File: config.mk
export PLATFORM = ihp-sg13g2
export DESIGN_NAME = paddle_ctrl
export DESIGN_NICKNAME = d
export VERILOG_FILES = /design/src/rtl/paddle_ctrl.sv
export SDC_FILE = /design/constraint.sdc
export NUM_CORES = 1
export LEC_CHECK = 0
export ABC_AREA = 1
export BUFFER_PORTS_ARGS = -buffer_cell sg13g2_buf_2
export CAP_MARGIN = 10
export CELL_PAD_IN_SITES_DETAIL_PLACEMENT = 0
export CELL_PAD_IN_SITES_GLOBAL_PLACEMENT = 2
export CORE_UTILIZATION = 34
export CTS_BUF_LIST = sg13g2_buf_16
export DETAILED_ROUTE_END_ITERATION = 7
export GPL_TIMING_DRIVEN = 0
export PLACE_DENSITY_LB_ADDON = 0.05
export SYNTH_ARGS = -nofsm -noshare
export SYNTH_HDL_FRONTEND = slang
export SYNTH_SLANG_ARGS = --single-unit
File: constraint.sdc
create_clock -name clk -period 3.47 [get_ports clk]
set_input_delay 0.5205 -clock clk [delete_from_list [all_inputs] [get_ports clk]]
set_output_delay 0.5205 -clock clk [all_outputs]
set_load 0.05 [all_outputs]
File: src/rtl/paddle_ctrl.sv
// -----------------------------------------------------------------------------
// paddle_ctrl
//
// Single-paddle position controller for the pong datapath. One instance drives
// one side of the playfield. It works either from push buttons (with
// acceleration) or by tracking the ball (with a dead-zone and a speed cap). The
// run-time mode input picks between the two.
//
// All movement happens on a slow "tick" derived from clk. The paddle position
// and the status flags are registered and change in the cycle after the tick.
//
// Ports
//   clk          system clock
//   reset        synchronous, active-low reset
//   mode         0 = player (buttons), 1 = AI (ball tracking)
//   enable       1 = movement allowed, 0 = freeze position
//   button_up    raw asynchronous button, synchronised internally
//   button_down  raw asynchronous button, synchronised internally
//   ball_y       ball centre Y
//   ball_valid   ball_y is meaningful
//   paddle_y     paddle top edge, 0..SCREEN_H-PADDLE_H
//   moving_up    paddle_y decreased on the last tick
//   moving_down  paddle_y increased on the last tick
//   at_top       paddle_y == 0
//   at_bottom    paddle_y == SCREEN_H-PADDLE_H
// -----------------------------------------------------------------------------
module paddle_ctrl #(
  parameter int Y_W         = 10,
  parameter int SCREEN_H    = 480,
  parameter int PADDLE_H    = 64,
  parameter int TICK_DIV    = 416667,
  parameter int MAX_SPEED   = 4,
  parameter int ACCEL_TICKS = 8,
  parameter int AI_SPEED    = 3,
  parameter int AI_DEADZONE = 4
) (
  input  logic           clk,
  input  logic           reset,
  input  logic           mode,
  input  logic           enable,
  input  logic           button_up,
  input  logic           button_down,
  input  logic [Y_W-1:0] ball_y,
  input  logic           ball_valid,
  output logic [Y_W-1:0] paddle_y,
  output logic           moving_up,
  output logic           moving_down,
  output logic           at_top,
  output logic           at_bottom
);

  // Position arithmetic runs two bits wider and signed, so that moving past
  // either edge, or subtracting half a paddle from a small ball_y, goes
  // negative or overshoots instead of wrapping.
  localparam int S_W   = Y_W + 2;
  localparam int CNT_W = $clog2(TICK_DIV);
  localparam int SPD_W = $clog2(MAX_SPEED + 1);
  localparam int HLD_W = $clog2(ACCEL_TICKS + 1);

  localparam logic [Y_W-1:0]          Y_MAX    = Y_W'(SCREEN_H - PADDLE_H);
  localparam logic [Y_W-1:0]          Y_RST    = Y_W'((SCREEN_H - PADDLE_H) / 2);
  localparam logic signed [S_W-1:0]   Y_MAX_S  = S_W'(SCREEN_H - PADDLE_H);
  localparam logic signed [S_W-1:0]   HALF_H_S = S_W'(PADDLE_H / 2);
  localparam logic signed [S_W-1:0]   AI_SPD_S = S_W'(AI_SPEED);
  localparam logic signed [S_W-1:0]   DZ_S     = S_W'(AI_DEADZONE);
  localparam logic signed [S_W-1:0]   ONE_S    = S_W'(1);
  localparam logic [CNT_W-1:0]        CNT_LAST = CNT_W'(TICK_DIV - 1);
  localparam logic [SPD_W-1:0]        SPD_ONE  = SPD_W'(1);
  localparam logic [SPD_W-1:0]        SPD_MAX  = SPD_W'(MAX_SPEED);
  localparam logic [HLD_W-1:0]        HLD_LAST = HLD_W'(ACCEL_TICKS - 1);

  typedef enum logic [1:0] {
    IDLE = 2'd0,
    UP   = 2'd1,
    DOWN = 2'd2
  } state_t;

  // Saturate a wide signed position into the legal paddle range.
  function automatic logic [Y_W-1:0] sat_y(input logic signed [S_W-1:0] v);
    if (v < 0) begin
      sat_y = '0;
    end else if (v > Y_MAX_S) begin
      sat_y = Y_MAX;
    end else begin
      sat_y = v[Y_W-1:0];
    end
  endfunction

  function automatic logic signed [S_W-1:0] abs_s(input logic signed [S_W-1:0] v);
    abs_s = (v < 0) ? -v : v;
  endfunction

  // ---------------------------------------------------------------------------
  // State
  // ---------------------------------------------------------------------------
  logic             up_meta_q,   up_meta_d;
  logic             up_sync_q,   up_sync_d;
  logic             dn_meta_q,   dn_meta_d;
  logic             dn_sync_q,   dn_sync_d;
  logic [CNT_W-1:0] cnt_q,       cnt_d;
  logic [SPD_W-1:0] speed_q,     speed_d;
  logic [HLD_W-1:0] hold_q,      hold_d;
  state_t           state_q,     state_d;
  logic [Y_W-1:0]   paddle_y_q,  paddle_y_d;
  logic             mv_up_q,     mv_up_d;
  logic             mv_dn_q,     mv_dn_d;
  logic             at_top_q,    at_top_d;
  logic             at_bot_q,    at_bot_d;

  // Combinational intermediates
  logic                  tick;
  state_t                req;
  logic [HLD_W-1:0]      hold_inc;
  logic signed [S_W-1:0] y_s;
  logic signed [S_W-1:0] spd_s;
  logic signed [S_W-1:0] ball_s;
  logic signed [S_W-1:0] tgt_s;
  logic signed [S_W-1:0] err_s;
  logic signed [S_W-1:0] err_abs;
  logic signed [S_W-1:0] step_s;
  logic signed [S_W-1:0] delta_s;
  logic [Y_W-1:0]        y_new;

  // ---------------------------------------------------------------------------
  // Next-state logic
  // ---------------------------------------------------------------------------
  always_comb begin
    up_meta_d  = button_up;
    up_sync_d  = up_meta_q;
    dn_meta_d  = button_down;
    dn_sync_d  = dn_meta_q;
    speed_d    = speed_q;
    hold_d     = hold_q;
    state_d    = state_q;
    paddle_y_d = paddle_y_q;
    mv_up_d    = mv_up_q;
    mv_dn_d    = mv_dn_q;
    at_top_d   = at_top_q;
    at_bot_d   = at_bot_q;

    tick     = (cnt_q == CNT_LAST);
    cnt_d    = tick ? '0 : cnt_q + 1'b1;
    req      = IDLE;
    hold_inc = hold_q + 1'b1;
    y_s      = $signed({2'b00, paddle_y_q});
    spd_s    = $signed({{(S_W - SPD_W){1'b0}}, speed_q});
    ball_s   = $signed({2'b00, ball_y});
    tgt_s    = $signed({2'b00, sat_y(ball_s - HALF_H_S)});
    err_s    = tgt_s - y_s;
    err_abs  = abs_s(err_s);
    step_s   = (err_abs < AI_SPD_S) ? err_abs : AI_SPD_S;
    delta_s  = '0;
    y_new    = paddle_y_q;

    if (up_sync_q && !dn_sync_q) begin
      req = UP;
    end else if (dn_sync_q && !up_sync_q) begin
      req = DOWN;
    end

    if (tick) begin
      if (!enable || mode) begin
        // Frozen or AI-driven: the button FSM is parked so that a later
        // switch into player mode always starts from rest at speed 1.
        state_d = IDLE;
        speed_d = SPD_ONE;
        hold_d  = '0;
        if (enable && ball_valid && (err_abs > DZ_S)) begin
          delta_s = (err_s < 0) ? -step_s : step_s;
        end
      end else if (req != state_q) begin
        // A new (or released) request restarts the acceleration ramp.
        state_d = req;
        speed_d = SPD_ONE;
        hold_d  = '0;
        if (req == UP) begin
          delta_s = -ONE_S;
        end else if (req == DOWN) begin
          delta_s = ONE_S;
        end
      end else if (req != IDLE) begin
        delta_s = (req == UP) ? -spd_s : spd_s;
        if (hold_inc >= HLD_LAST) begin
          if (speed_q < SPD_MAX) begin
            speed_d = speed_q + 1'b1;
            hold_d  = '0;
          end else begin
            // Top speed reached: park the hold counter so it cannot wrap.
            hold_d = HLD_LAST;
          end
        end else begin
          hold_d = hold_inc;
        end
      end

      y_new      = sat_y(y_s + delta_s);
      paddle_y_d = y_new;
      mv_up_d    = (y_new < paddle_y_q);
      mv_dn_d    = (y_new > paddle_y_q);
      at_top_d   = (y_new == '0);
      at_bot_d   = (y_new == Y_MAX);
    end
  end

  // ---------------------------------------------------------------------------
  // Registers
  // ---------------------------------------------------------------------------
  always_ff @(posedge clk) begin
    if (!reset) begin
      up_meta_q  <= 1'b0;
      up_sync_q  <= 1'b0;
      dn_meta_q  <= 1'b0;
      dn_sync_q  <= 1'b0;
      cnt_q      <= '0;
      speed_q    <= SPD_ONE;
      hold_q     <= '0;
      state_q    <= IDLE;
      paddle_y_q <= Y_RST;
      mv_up_q    <= 1'b0;
      mv_dn_q    <= 1'b0;
      at_top_q   <= 1'b0;
      at_bot_q   <= 1'b0;
    end else begin
      up_meta_q  <= up_meta_d;
      up_sync_q  <= up_sync_d;
      dn_meta_q  <= dn_meta_d;
      dn_sync_q  <= dn_sync_d;
      cnt_q      <= cnt_d;
      speed_q    <= speed_d;
      hold_q     <= hold_d;
      state_q    <= state_d;
      paddle_y_q <= paddle_y_d;
      mv_up_q    <= mv_up_d;
      mv_dn_q    <= mv_dn_d;
      at_top_q   <= at_top_d;
      at_bot_q   <= at_bot_d;
    end
  end

  assign paddle_y    = paddle_y_q;
  assign moving_up   = mv_up_q;
  assign moving_down = mv_dn_q;
  assign at_top      = at_top_q;
  assign at_bottom   = at_bot_q;

endmodule

Yosys cells after proc, flatten, opt, wreduce, memory -nomap -nowiden
Index checks and enable logic that the tools add are counted.
{"block": "totals", "out_inout_bits": 14, "word_cells": 87, "ff_bits": 46}
{"block": "op_classes", "n_reduce_logical": 18, "bitwise_logic": 1, "mux": 30, "order_cmp": 11, "add_sub_neg": 9, "n_eq_ne": 5}
{"op": "$mux W12", "n": 10}
{"op": "$mux W10", "n": 5}
{"op": "$lt A11 B1 Y1 const B", "n": 2}
{"op": "$add A19 B1 Y19 const B", "n": 1}
{"op": "$eq A19 B19 Y1 const B", "n": 1}
{"op": "$mux W3", "n": 6}
{"op": "$mux W4", "n": 4}
{"op": "$add A11 B12 Y12", "n": 1}
{"op": "$gt A12 B10 Y1 const B", "n": 1}
{"op": "$gt A12 B4 Y1 const B", "n": 1}
{"op": "$lt A12 B1 Y1 const B", "n": 1}
{"op": "$lt A12 B3 Y1 const B", "n": 1}
{"op": "$neg A11 Y12", "n": 1}
{"op": "$neg A12 Y12", "n": 1}
{"op": "$neg A3 Y12", "n": 1}
{"op": "$gt A11 B10 Y1 const B", "n": 1}
{"op": "$sub A10 B10 Y11", "n": 1}
{"op": "$sub A10 B6 Y11 const B", "n": 1}
{"op": "$eq A10 B9 Y1 const B", "n": 1}
{"op": "$gt A10 B10 Y1", "n": 1}
{"op": "$logic_not A10 Y1", "n": 1}
{"op": "$lt A10 B10 Y1", "n": 1}
{"op": "$reduce_bool A3 Y1", "n": 3}
{"op": "$mux W2", "n": 4}
{"op": "16 further kinds", "n": 23}

Longest topological paths before layout
Gate-level depths: netlist of run 1.
{"block": "logic_depth", "word_depth": 20, "mapped_depth": 48, "ltp_nobuf": 48}

Least setup slack after synthesis of run 1
No wires, ideal clock.
{"block": "synth_timing", "kind": "input to register", "start": "input port ball_y[3]", "end": "register mv_dn_q (netlist: moving_down)", "arrival_ns": 3.395, "setup_ns": 0.119, "stages": 38, "required_time_ns": 3.351, "n_path_buf": 1, "slack_ns": -0.043, "path_cell_list": "nor2_2 nand3_1 nand2_2 nand2_2 nor3_2 nor2_1 nor2_2 nand3_1 nand2_2 nand3_1 nand2_2 nand4_1 nand2_2 inv_4 a21oi_1 nand2_1 nor2b_2 nor2b_2 [... 2 more ...] nand2b_1 nand2_1 xor2_1 or3_1 nor3_2 nand2_1 nor3_2 nand2_2 a21oi_2 buf_8 nand2_2 nand2_2 nand2_2 nand2b_1 nor3_1 nor2_1 nand2_1 nand2_2"}
{"block": "synth_between", "elab_chain_cells": 20, "elab_cells_between_ends": 25, "classes_between": "5 x add/sub; 8 x order compare; 11 x mux; 1 x reduce/logical"}
{"element": "start, declared", "line_no": "43", "source": "input logic [Y_W-1:0] ball_y,"}
{"element": "$sub A10 B6 Y11 (*)", "line_no": "148", "source": "tgt_s = $signed({2'b00, sat_y(ball_s - HALF_H_S)});"}
{"element": "$gt A11 B10 Y1", "line_no": "82", "source": "end else if (v > Y_MAX_S) begin"}
{"element": "$mux W10", "line_no": "82"}
{"element": "$mux W10 (*)", "line_no": "80", "source": "if (v < 0) begin"}
{"element": "$sub A10 B10 Y11 (*)", "line_no": "149", "source": "err_s = tgt_s - y_s;"}
{"element": "$neg A11 Y12 / $lt A11 B1 Y1 (equally long branches)", "line_no": "90, 169"}
{"element": "$mux W12", "line_no": "90", "source": "abs_s = (v < 0) ? -v : v;"}
{"element": "$lt A12 B3 Y1", "line_no": "151", "source": "step_s = (err_abs < AI_SPD_S) ? err_abs : AI_SPD_S;"}
{"element": "[... 4 more ...]"}
{"element": "$mux W12 (*)", "line_no": "162", "source": "if (!enable || mode) begin"}
{"element": "$mux W12 (*)", "line_no": "161", "source": "if (tick) begin"}
{"element": "$add A11 B12 Y12 (*)", "line_no": "196", "source": "y_new = sat_y(y_s + delta_s);"}
{"element": "$gt A12 B10 Y1", "line_no": "82"}
{"element": "$mux W10", "line_no": "82"}
{"element": "$mux W10 (*)", "line_no": "80"}
{"element": "$mux W10 (*)", "line_no": "161"}
{"element": "$gt A10 B10 Y1 (*)", "line_no": "199", "source": "mv_dn_d = (y_new > paddle_y_q);"}
{"element": "end signal, assigned", "line_no": "234", "source": "mv_dn_q <= mv_dn_d;"}
{"element": "end, declared", "line_no": "106", "source": "logic mv_dn_q, mv_dn_d;"}
Mark *: on every way between the ends. The rest lies on a longest branch, timed or not. The select of a mux whose other input is x is not followed.
A chain may end at the register's enable or synchronous reset.

Worst setup path in the final report of run 1
{"block": "layout_timing", "start": "input port ball_y[4]", "end": "register mv_up_q (netlist: moving_up)"}
{"block": "layout_between", "elab_chain_cells": 20, "elab_cells_between_ends": 25, "classes_between": "5 x add/sub; 8 x order compare; 11 x mux; 1 x reduce/logical"}
{"element": "$sub A10 B6 Y11 (*)", "line_no": "148"}
{"element": "$gt A11 B10 Y1", "line_no": "82"}
{"element": "$mux W10", "line_no": "82"}
{"element": "$mux W10 (*)", "line_no": "80"}
{"element": "$sub A10 B10 Y11 (*)", "line_no": "149"}
{"element": "$neg A11 Y12 / $lt A11 B1 Y1 (equally long branches)", "line_no": "90, 169"}
{"element": "$mux W12", "line_no": "90"}
{"element": "$lt A12 B3 Y1", "line_no": "151"}
{"element": "[... 4 more ...]"}
{"element": "$mux W12 (*)", "line_no": "162"}
{"element": "$mux W12 (*)", "line_no": "161"}
{"element": "$add A11 B12 Y12 (*)", "line_no": "196"}
{"element": "$gt A12 B10 Y1", "line_no": "82"}
{"element": "$mux W10", "line_no": "82"}
{"element": "$mux W10 (*)", "line_no": "80"}
{"element": "$mux W10 (*)", "line_no": "161"}
{"element": "$lt A10 B10 Y1 (*)", "line_no": "198", "source": "mv_up_d = (y_new < paddle_y_q);"}
{"element": "end signal, assigned", "line_no": "233", "source": "mv_up_q <= mv_up_d;"}
{"element": "end, declared", "line_no": "105", "source": "logic mv_up_q, mv_up_d;"}
Marks and branches as above.

==> results of run 1 <==
power groups by stage:
stage | clock, uW | combinational [uW] | sequential (uW)
after floorplan | 0 | 106 | 692
after global placement | 0 | 135 | 692
after detailed placement | 0 | 138 | 692
after CTS | 558 | 169 | 687
after global routing | 580 | 196 | 687
final | 544 | 176 | 687
area by class of cell:
class                      instances  area, um2  share of cell area, %
timing repair buffer              72      803.8                  10.03
clock buffer                       9      408.2                  5.093
tie                               45      326.6                  4.074
sequential                        44       2156                  26.89
inverter                          90      522.5                  6.519
buffer                            10      97.98                  1.222
multi-input combinational        391       3680                  45.90
clock inverter                     4      21.77                 0.2716
cells in the final DEF (no fill, tap or decap), types with 2 or more instances in the layout:
master	netlist	routed
nor3_2	5	7
or3_1	2	2
nand2b_1	9	9
a22oi_1	5	5
inv_1	81	84
buf_4	1	2
nand4_1	5	5
nand2_1	91	77
tiehi	1	44
dfrbpq_1	44	44
nand2_2	41	55
nor4_1	3	3
xnor2_1	10	10
nor2_1	57	56
inv_4	3	4
a21oi_2	7	7
and3_1	2	2
nor2b_2	2	2
xor2_1	9	9
buf_1	7	39
nand3_1	42	42
nor3_1	22	20
a21oi_1	14	14
buf_16	0	13
nor2_2	9	10
buf_2	1	32
inv_2	6	6
buf_8	1	5
nor2b_1	17	17
o21ai_1	31	31
and2_1	4	4
metal layers:
metal	part of all wire, %	up-vias
Metal5	0	-
Metal4	1.8	0
Metal3	43	31
Metal2	55	1444
Metal1	-	1932
metrics by stage:
stage	instance area (um2)	worst slack [ps]	power, uW	setup TNS (ps)
final	8016	-438.7	1407	-1459
after global routing	8016	-811.8	1463	-5224
after CTS	7871	-410.8	1414	-1295
after detailed placement	7029	-922.5	829.8	-5460
after global placement	6985	-652.1	827.1	-3250
after floorplan	6722	-31.23	797.9	-60.79
flip-flops by register name, summed over array words and instances (netlist names):
signal / flops
speed_q: 3
cnt_q: 19
dn_sync_q: 1
paddle_y: 9
up_sync_q: 1
hold_q: 3
at_bottom: 1
up_meta_q: 1
dn_meta_q: 1
state_q: 2
moving_up: 1
at_top: 1
moving_down: 1
cell families after synthesis:
family	Yosys count
flip-flops	44
AO/OA/AOI/OAI	59
AND/OR/NAND/NOR	313
other	2
XOR/XNOR	19
buffers and inverters	100
worst paths after layout:
| kind | endpoint | slack (ps) |
|---|---|---|
| min reg2reg | dn_sync_q | 250 |
| min | dn_sync_q | 250 |
| max | moving_up | -440 |
| max reg2reg | moving_up | 90 |
repair_timing:
action,4_1_cts,5_1_grt
pin swaps,29,19
setup buffers,28,15
endpoints found under the setup margin,10,13
gates cloned,0,0
hold buffers,0,0
gates resized for setup,24,13
worst reg2reg max path, delay by kind of cell (launching register included):
kind,cells,stage delay [ps]
buf+inv,5,430
simple gates,29,2180
compound gates,2,220
flops,1,230
xor+xnor,2,220
==> flow_summary.toml, run 1 <==
[logic_synthesis]
synth.area.top_cells = "dfrbpq_1, nand2_1, nand2_2, inv_1, nor2_1"
avgSynthCellArea_um2 = 11.91
synth.distinct_cells = 35
netlist_area_um2 = 6396
synthFlopType = "dfrbpq_1"
synth_commonest_cells = "nand2_1, inv_1, nor2_1"
synth-simple-area-share_pct = 42.89
synth_comb_area_leader = "simple AND/OR/NAND/NOR gates"
yosysMostFrequentCell = "nand2_1"
synth_xor_area_share_pct = 4.312
syn_inst = 537
yosysWarnings = 1
muxShareOfSynthArea_pct = 0
synth-seq-cells = 44
synth_top_area_share_pct = 33.70
yosysTopAreaCell = "dfrbpq_1"
synth_compound_gate_area_share_pct = 9.246
yosysSeqAreaShare_pct = 33.70

[timing]
finalMaxSlewViolations = 0
fin_crit_ps = 3909
whs_ps = 252.1
hold_viol = 0
final.setup_skew_ps = 2.550
drv_fanout = 0
layout_worst_path_cycle_share_pct = 112.6
max_freq_mhz = 255.8
worstMarginPinSlew_ps = 347.3
maxSlewHeadroom_pct = 86.15
rsz0062_at_grt = "true"
setup_viol = 8
worst_slack_ps = -438.7

[placement]
dp_hpwl_mm = 9.705
place_congestion = 0.4518
dp.cells = 615
port_buffers = 29

[setup_path]
cp_slowest_stage_delay_ps = 150
critical_path_depth = 43
rr_worst_depth = 38
arrival_ps = 3950
crit_type = "input port to flop"
startpoint = "ball_y[4]"
crit_path_top_delay_cell = "nand3_1"
path_max_fanout = 8
path_buf_inv = 8
cp-end-kind = "flop"
crit_family = "simple AND/OR/NAND/NOR gates"
start_kind = "input port"
rr_startpoint = "paddle_y[3]"
crit_required_ps = 3510

[final_layout]
finalNetCount = 680
diodes = 0
final_cells = 665
layout-drive-gt1-share_pct = 21.65
nFillCells = 1196
fin_util_pct = 44.29
syn_to_final_growth_pct = 25.33

[hold_path]
min_path_cells = 2
hold_path.startpoint = "dn_meta_q"
hold_path_class = "flop to flop"

[floorplan]
tapCellCount = 0
fp.dieW_um = 172.2
num_rows = 35
die_area_um2 = 29640
fp.coreArea_um2 = 18100
io_pins = 31
fp.dieH_um = 172.2
start_util_pct = 35.34

[status]
violations = "negative setup slack"
status = "finished with violations"

[clocking]
root_buffer = "buf_16"
clock-sinks = 44
cts_buffer_depth = 2
clk-insertion-delay-late_ps = 160
cts_tree = "done"
numCtsBuffers = 9
path_clk_slew_ps = 20
cts_max_level = 3

[route]
detail-route-antenna-nets = 0
metal4_wirelength_um = 226
drc = 0
avgViaCountPerCell = 5.123
wl_metal3_mm = 5.235
totalWireLength_mm = 12.23
first_pass_iters = 4
vias = 3407
drtIter0Drc = 139
wl_metal2_mm = 6.769
wl_per_cell_um = 18.39

[power_and_ir_drop]
power.leakage_uw = 0.6598
power_frac_seq_pct = 48.8
clockPowerShare_pct = 38.6
pwr-share-comb_pct = 12.5
power.density_nw_per_um2 = 175.5
switchingPower_uw = 260.1
swShare_pct = 18.49
peakVddDrop_mv = 2.090
intPower_uw = 1146

[flow_run]
drv_cap = 0

[global_routing]
grt_max_degree = 9
grt.metal4_usage_pct = 0
grt_first_pass_wirelength_mm = 19.68
gr-total-overflow = 0
antenna_found_initial = 0
grt-busiest-layer = "Metal2"
metal3_usage_pct = 9.104
grt.total_usage_pct = 5.751
metal2_usage_pct = 14.45
grt_pass1_vias = 3441
(Power assumes the default switching activity.)
==> run 2, diff against run 1 <==
Settings changed: HOLD_SLACK_MARGIN set to 0.02.
Clock period 3.47 ns to 3.3 ns, I/O delays scaled along.
==> flow_summary.toml, run 2 (synthesized netlist as in run 1, its figures left out) <==
[final_layout]
diodes = 0
layout_commonest_cell = "inv_1"
mostFrequentLayoutCells = "inv_1, nand2_1, nor2_1"
top_register = "cnt_q"
nFillCells = 1196
largest_reg_flops = 19
layout-drive-gt1-share_pct = 21.36
final_cells = 660
finalNetCount = 675
syn_to_final_growth_pct = 24.68

[timing]
hold_viol = 0
fin_crit_ps = 3873
drv_fanout = 0
max_freq_mhz = 258.2
rsz0062_at_grt = "true"
worst_slack_ps = -572.6
worstMarginPinSlew_ps = 352.8
setup_viol = 11
finalMaxSlewViolations = 0
tns_ps = -2815
layout_worst_path_cycle_share_pct = 117.4
maxSlewHeadroom_pct = 85.93
final.setup_skew_ps = 2.580

[power_and_ir_drop]
power.leakage_uw = 0.6618
p_total_uw = 1477
power.density_nw_per_um2 = 185.2
peakVddDrop_mv = 2.202

[route]
vias = 3383
totalWireLength_mm = 12.17
drtIter0Drc = 129
first_pass_iters = 4
drc = 0
wl_per_cell_um = 18.44
detail-route-antenna-nets = 0
avgViaCountPerCell = 5.126

[placement]
place_congestion = 0.4518
dp_hpwl_mm = 9.705
dp.cells = 615
port_buffers = 29

[global_routing]
grt.total_usage_pct = 5.751
grt_pass1_vias = 3439
antenna_found_initial = 0
grt_first_pass_wirelength_mm = 19.68
gr-total-overflow = 0
grt_max_degree = 9

[floorplan]
start_util_pct = 35.34
fp.dieW_um = 172.2
io_pins = 31
tapCellCount = 0
die_area_um2 = 29640
fp.coreArea_um2 = 18100
fp.dieH_um = 172.2
num_rows = 35

[hold_path]
hold_path_class = "flop to flop"

[clocking]
cts_tree = "done"
cts_hold_buf = 0
root_buffer = "buf_16"
clk-insertion-delay-late_ps = 160
clock-sinks = 44
cts_buffer_depth = 2
cts_max_level = 3
path_clk_slew_ps = 20
numCtsBuffers = 9

[setup_path]
startpoint = "ball_y[4]"
cp-end-kind = "flop"
crit_path_top_delay_cell = "nand3_1"
start_kind = "input port"
rr_startpoint = "paddle_y[2]"
path_max_fanout = 8
ff2ff_setup_slack_ps = -70
crit_type = "input port to flop"
cp_slowest_stage_delay_ps = 150
rr_worst_depth = 39
arrival_ps = 3910
cp-endpoint = "moving_up"
crit_required_ps = 3340
r2r_end = "moving_up"

[flow_run]
drv_cap = 0

[status]
status = "finished with violations"
violations = "negative setup slack"
[run 2: cell types whose count changed in the layout (fill, tap and decap cells not counted), sizes merged]
cell,delta
buf,-5
[run 2: area by class of cell]
type	instances	area (um2)	area share, %
sequential	44	2156	27.03
clock buffer	9	408.2	5.119
multi-input combinational	391	3680	46.14
timing repair buffer	67	762.0	9.556
buffer	10	97.98	1.229
clock inverter	4	21.77	0.2730
tie	45	326.6	4.096
inverter	90	522.5	6.553
[run 2: report_power, final]
group          switching, uW  internal (uW)
clock network            172            400
logic                   99.6           82.8
registers               1.48            721
[run 2: worst min-delay path by stage]
stage,end,from,cells after the start,slack (ps)
5_1_grt,dn_sync_q,dn_meta_q,2,260
2_1_floorplan,dn_sync_q,dn_meta_q,2,240
3_5_place_dp,dn_sync_q,dn_meta_q,2,250
4_1_cts,dn_sync_q,dn_meta_q,2,260
3_3_place_gp,up_sync_q,up_meta_q,2,240
6_report,dn_sync_q,dn_meta_q,2,250
[run 2: metrics by stage]
| stage | area, um2 | util (%) | worst slack (ps) | hold WS [ps] |
|---|---|---|---|---|
| final | 7974 | 44.06 | -572.6 | 252.1 |
| after floorplan | 6722 | - | -175.7 | 241.2 |
| after global routing | 7974 | 44.06 | -953.3 | 256.1 |
| after CTS | 7876 | 43.52 | -553.8 | 255.5 |
| after detailed placement | 7029 | 38.84 | -1067 | 248.5 |
| after global placement | 6985 | 38.60 | -796.6 | 242.5 |
[run 2: timing repair]
action | CTS | global route
gates resized for setup | 26 | 9
setup buffers | 28 | 10
endpoints found under the setup margin | 13 | 13
pin swaps | 30 | 22
[run 2: per-layer routing]
layer | up-vias | GRT usage, % | routed length [um]
Metal2 | 1439 | 14.45 | 6843
Metal4 | 0 | 0 | 103
Metal3 | 22 | 9.104 | 5225
Metal1 | 1922 | - | -
Metal5 | - | 0 | 0
[run 2: critical path: cells and delay by family]
kind                   cells  cell delay [ps]
AND/OR/NAND/NOR           33             2470
XOR/XNOR                   1              100
buffers and inverters      8              620
AO/OA/AOI/OAI              2              220
==> run 3, diff against run 2 <==
Settings changed: CTS_CLUSTER_SIZE set to 8, SETUP_SLACK_MARGIN set to 0.05.
==> flow_summary.toml, run 3 (synthesized netlist as in run 1, its figures left out) <==
[global_routing]
grt_first_pass_wirelength_mm = 19.69
grt-busiest-layer = "Metal2"
grt_max_degree = 9
grt_pass1_vias = 3445
gr-total-overflow = 0
metal2_usage_pct = 14.45
grt.metal4_usage_pct = 0
grt.total_usage_pct = 5.751
antenna_found_initial = 0
metal3_usage_pct = 9.104

[timing]
tns_ps = -2904
max_freq_mhz = 257.7
drv_fanout = 0
worst_slack_ps = -580.2
final.setup_skew_ps = 2.570
whs_ps = 252.0
layout_worst_path_cycle_share_pct = 117.6
worstMarginPinSlew_ps = 352.8
finalMaxSlewViolations = 0
rsz0062_at_grt = "true"
fin_crit_ps = 3880
hold_viol = 0
setup_viol = 11
maxSlewHeadroom_pct = 85.93

[floorplan]
fp.dieH_um = 172.2
start_util_pct = 35.34
io_pins = 31
fp.coreArea_um2 = 18100
num_rows = 35
die_area_um2 = 29640
fp.dieW_um = 172.2
tapCellCount = 0

[setup_path]
crit_type = "input port to flop"
arrival_ps = 3920
start_kind = "input port"
crit_path_top_delay_cell = "nand3_1"
crit_required_ps = 3340
cp-end-kind = "flop"
path_max_fanout = 8
cp_slowest_stage_delay_ps = 150

[route]
avgViaCountPerCell = 5.146
drtIter0Drc = 126
totalWireLength_mm = 12.19
vias = 3391
drc = 0
detail-route-antenna-nets = 0
wl_per_cell_um = 18.49
first_pass_iters = 4

[clocking]
clock-sinks = 44
cts_hold_buf = 0
clk-insertion-delay-late_ps = 160
path_clk_slew_ps = 20
cts_buffer_depth = 2
cts_max_level = 3
root_buffer = "buf_16"
cts_tree = "done"
numCtsBuffers = 9

[hold_path]
hold_path_class = "flop to flop"

[placement]
port_buffers = 29
dp.cells = 615
dp_hpwl_mm = 9.705
place_congestion = 0.4518

[final_layout]
largest_reg_flops = 19
top_register = "cnt_q"
diodes = 0
mostFrequentLayoutCells = "inv_1, nand2_1, nor2_1"
syn_to_final_growth_pct = 24.71
layout_commonest_cell = "inv_1"
fin_util_pct = 44.07
nFillCells = 1196
finalNetCount = 674
layout-drive-gt1-share_pct = 21.85
final_cells = 659

[flow_run]
drv_cap = 0

[status]
violations = "negative setup slack"
status = "finished with violations"

[power_and_ir_drop]
power.density_nw_per_um2 = 185.2
p_total_uw = 1477
power.leakage_uw = 0.6619
peakVddDrop_mv = 2.203
[run 3: power breakdown]
group	total [uW]	internal, uW	switching (uW)
Clock	572	400	172
Combinational	183	83.0	99.8
Sequential	722	721	1.48
Total	1480	1200	273
[run 3: per-stage QoR]
step	worst slack, ps	instance area, um2
floorplan	-175.7	6722
global placement	-796.6	6985
detailed placement	-1067	7029
CTS	-553.8	7893
global route	-943.1	7976
finish	-580.2	7976
[run 3: critical path: cells and delay by family]
| kind | cells | cell delay, ps |
|---|---|---|
| AND/OR/NAND/NOR | 33 | 2490 |
| buffers and inverters | 8 | 610 |
| AO/OA/AOI/OAI | 2 | 230 |
| XOR/XNOR | 1 | 100 |
[run 3: area by class of cell]
cell class                      count  area (um2)  share of cell area (%)
Tie cell                           45       326.6                   4.095
Multi-Input combinational cell    391        3685                   46.20
Timing Repair Buffer               66       756.6                   9.486
Inverter                           90       524.4                   6.574
Clock buffer                        9       408.2                   5.118
Clock inverter                      4       21.77                  0.2730
Buffer                             10       97.98                   1.228
Sequential cell                    44        2156                   27.02
[run 3: timing repair]
item,4_1_cts,5_1_grt
setup buffers,29,8
resized for setup,28,9
hold endpoints to repair,0,0
pin swaps,31,23
setup endpoints to repair,13,13
[run 3: path summary, 6_finish.rpt]
| kind | start | endpoint | cells after the start | slack (ps) |
|---|---|---|---|---|
| max reg2reg | paddle_y[2] | moving_up | 39 | -60 |
| min | dn_meta_q | dn_sync_q | 2 | 250 |
| min reg2reg | dn_meta_q | dn_sync_q | 2 | 250 |
| max | ball_y[4] | moving_up | 44 | -580 |
[run 3: per-layer routing]
| metal | part of all wire, % | wire, um |
|---|---|---|
| Metal2 | 56 | 6857 |
| Metal3 | 43 | 5229 |
| Metal5 | 0 | 0 |
| Metal4 | 0.83 | 101 |
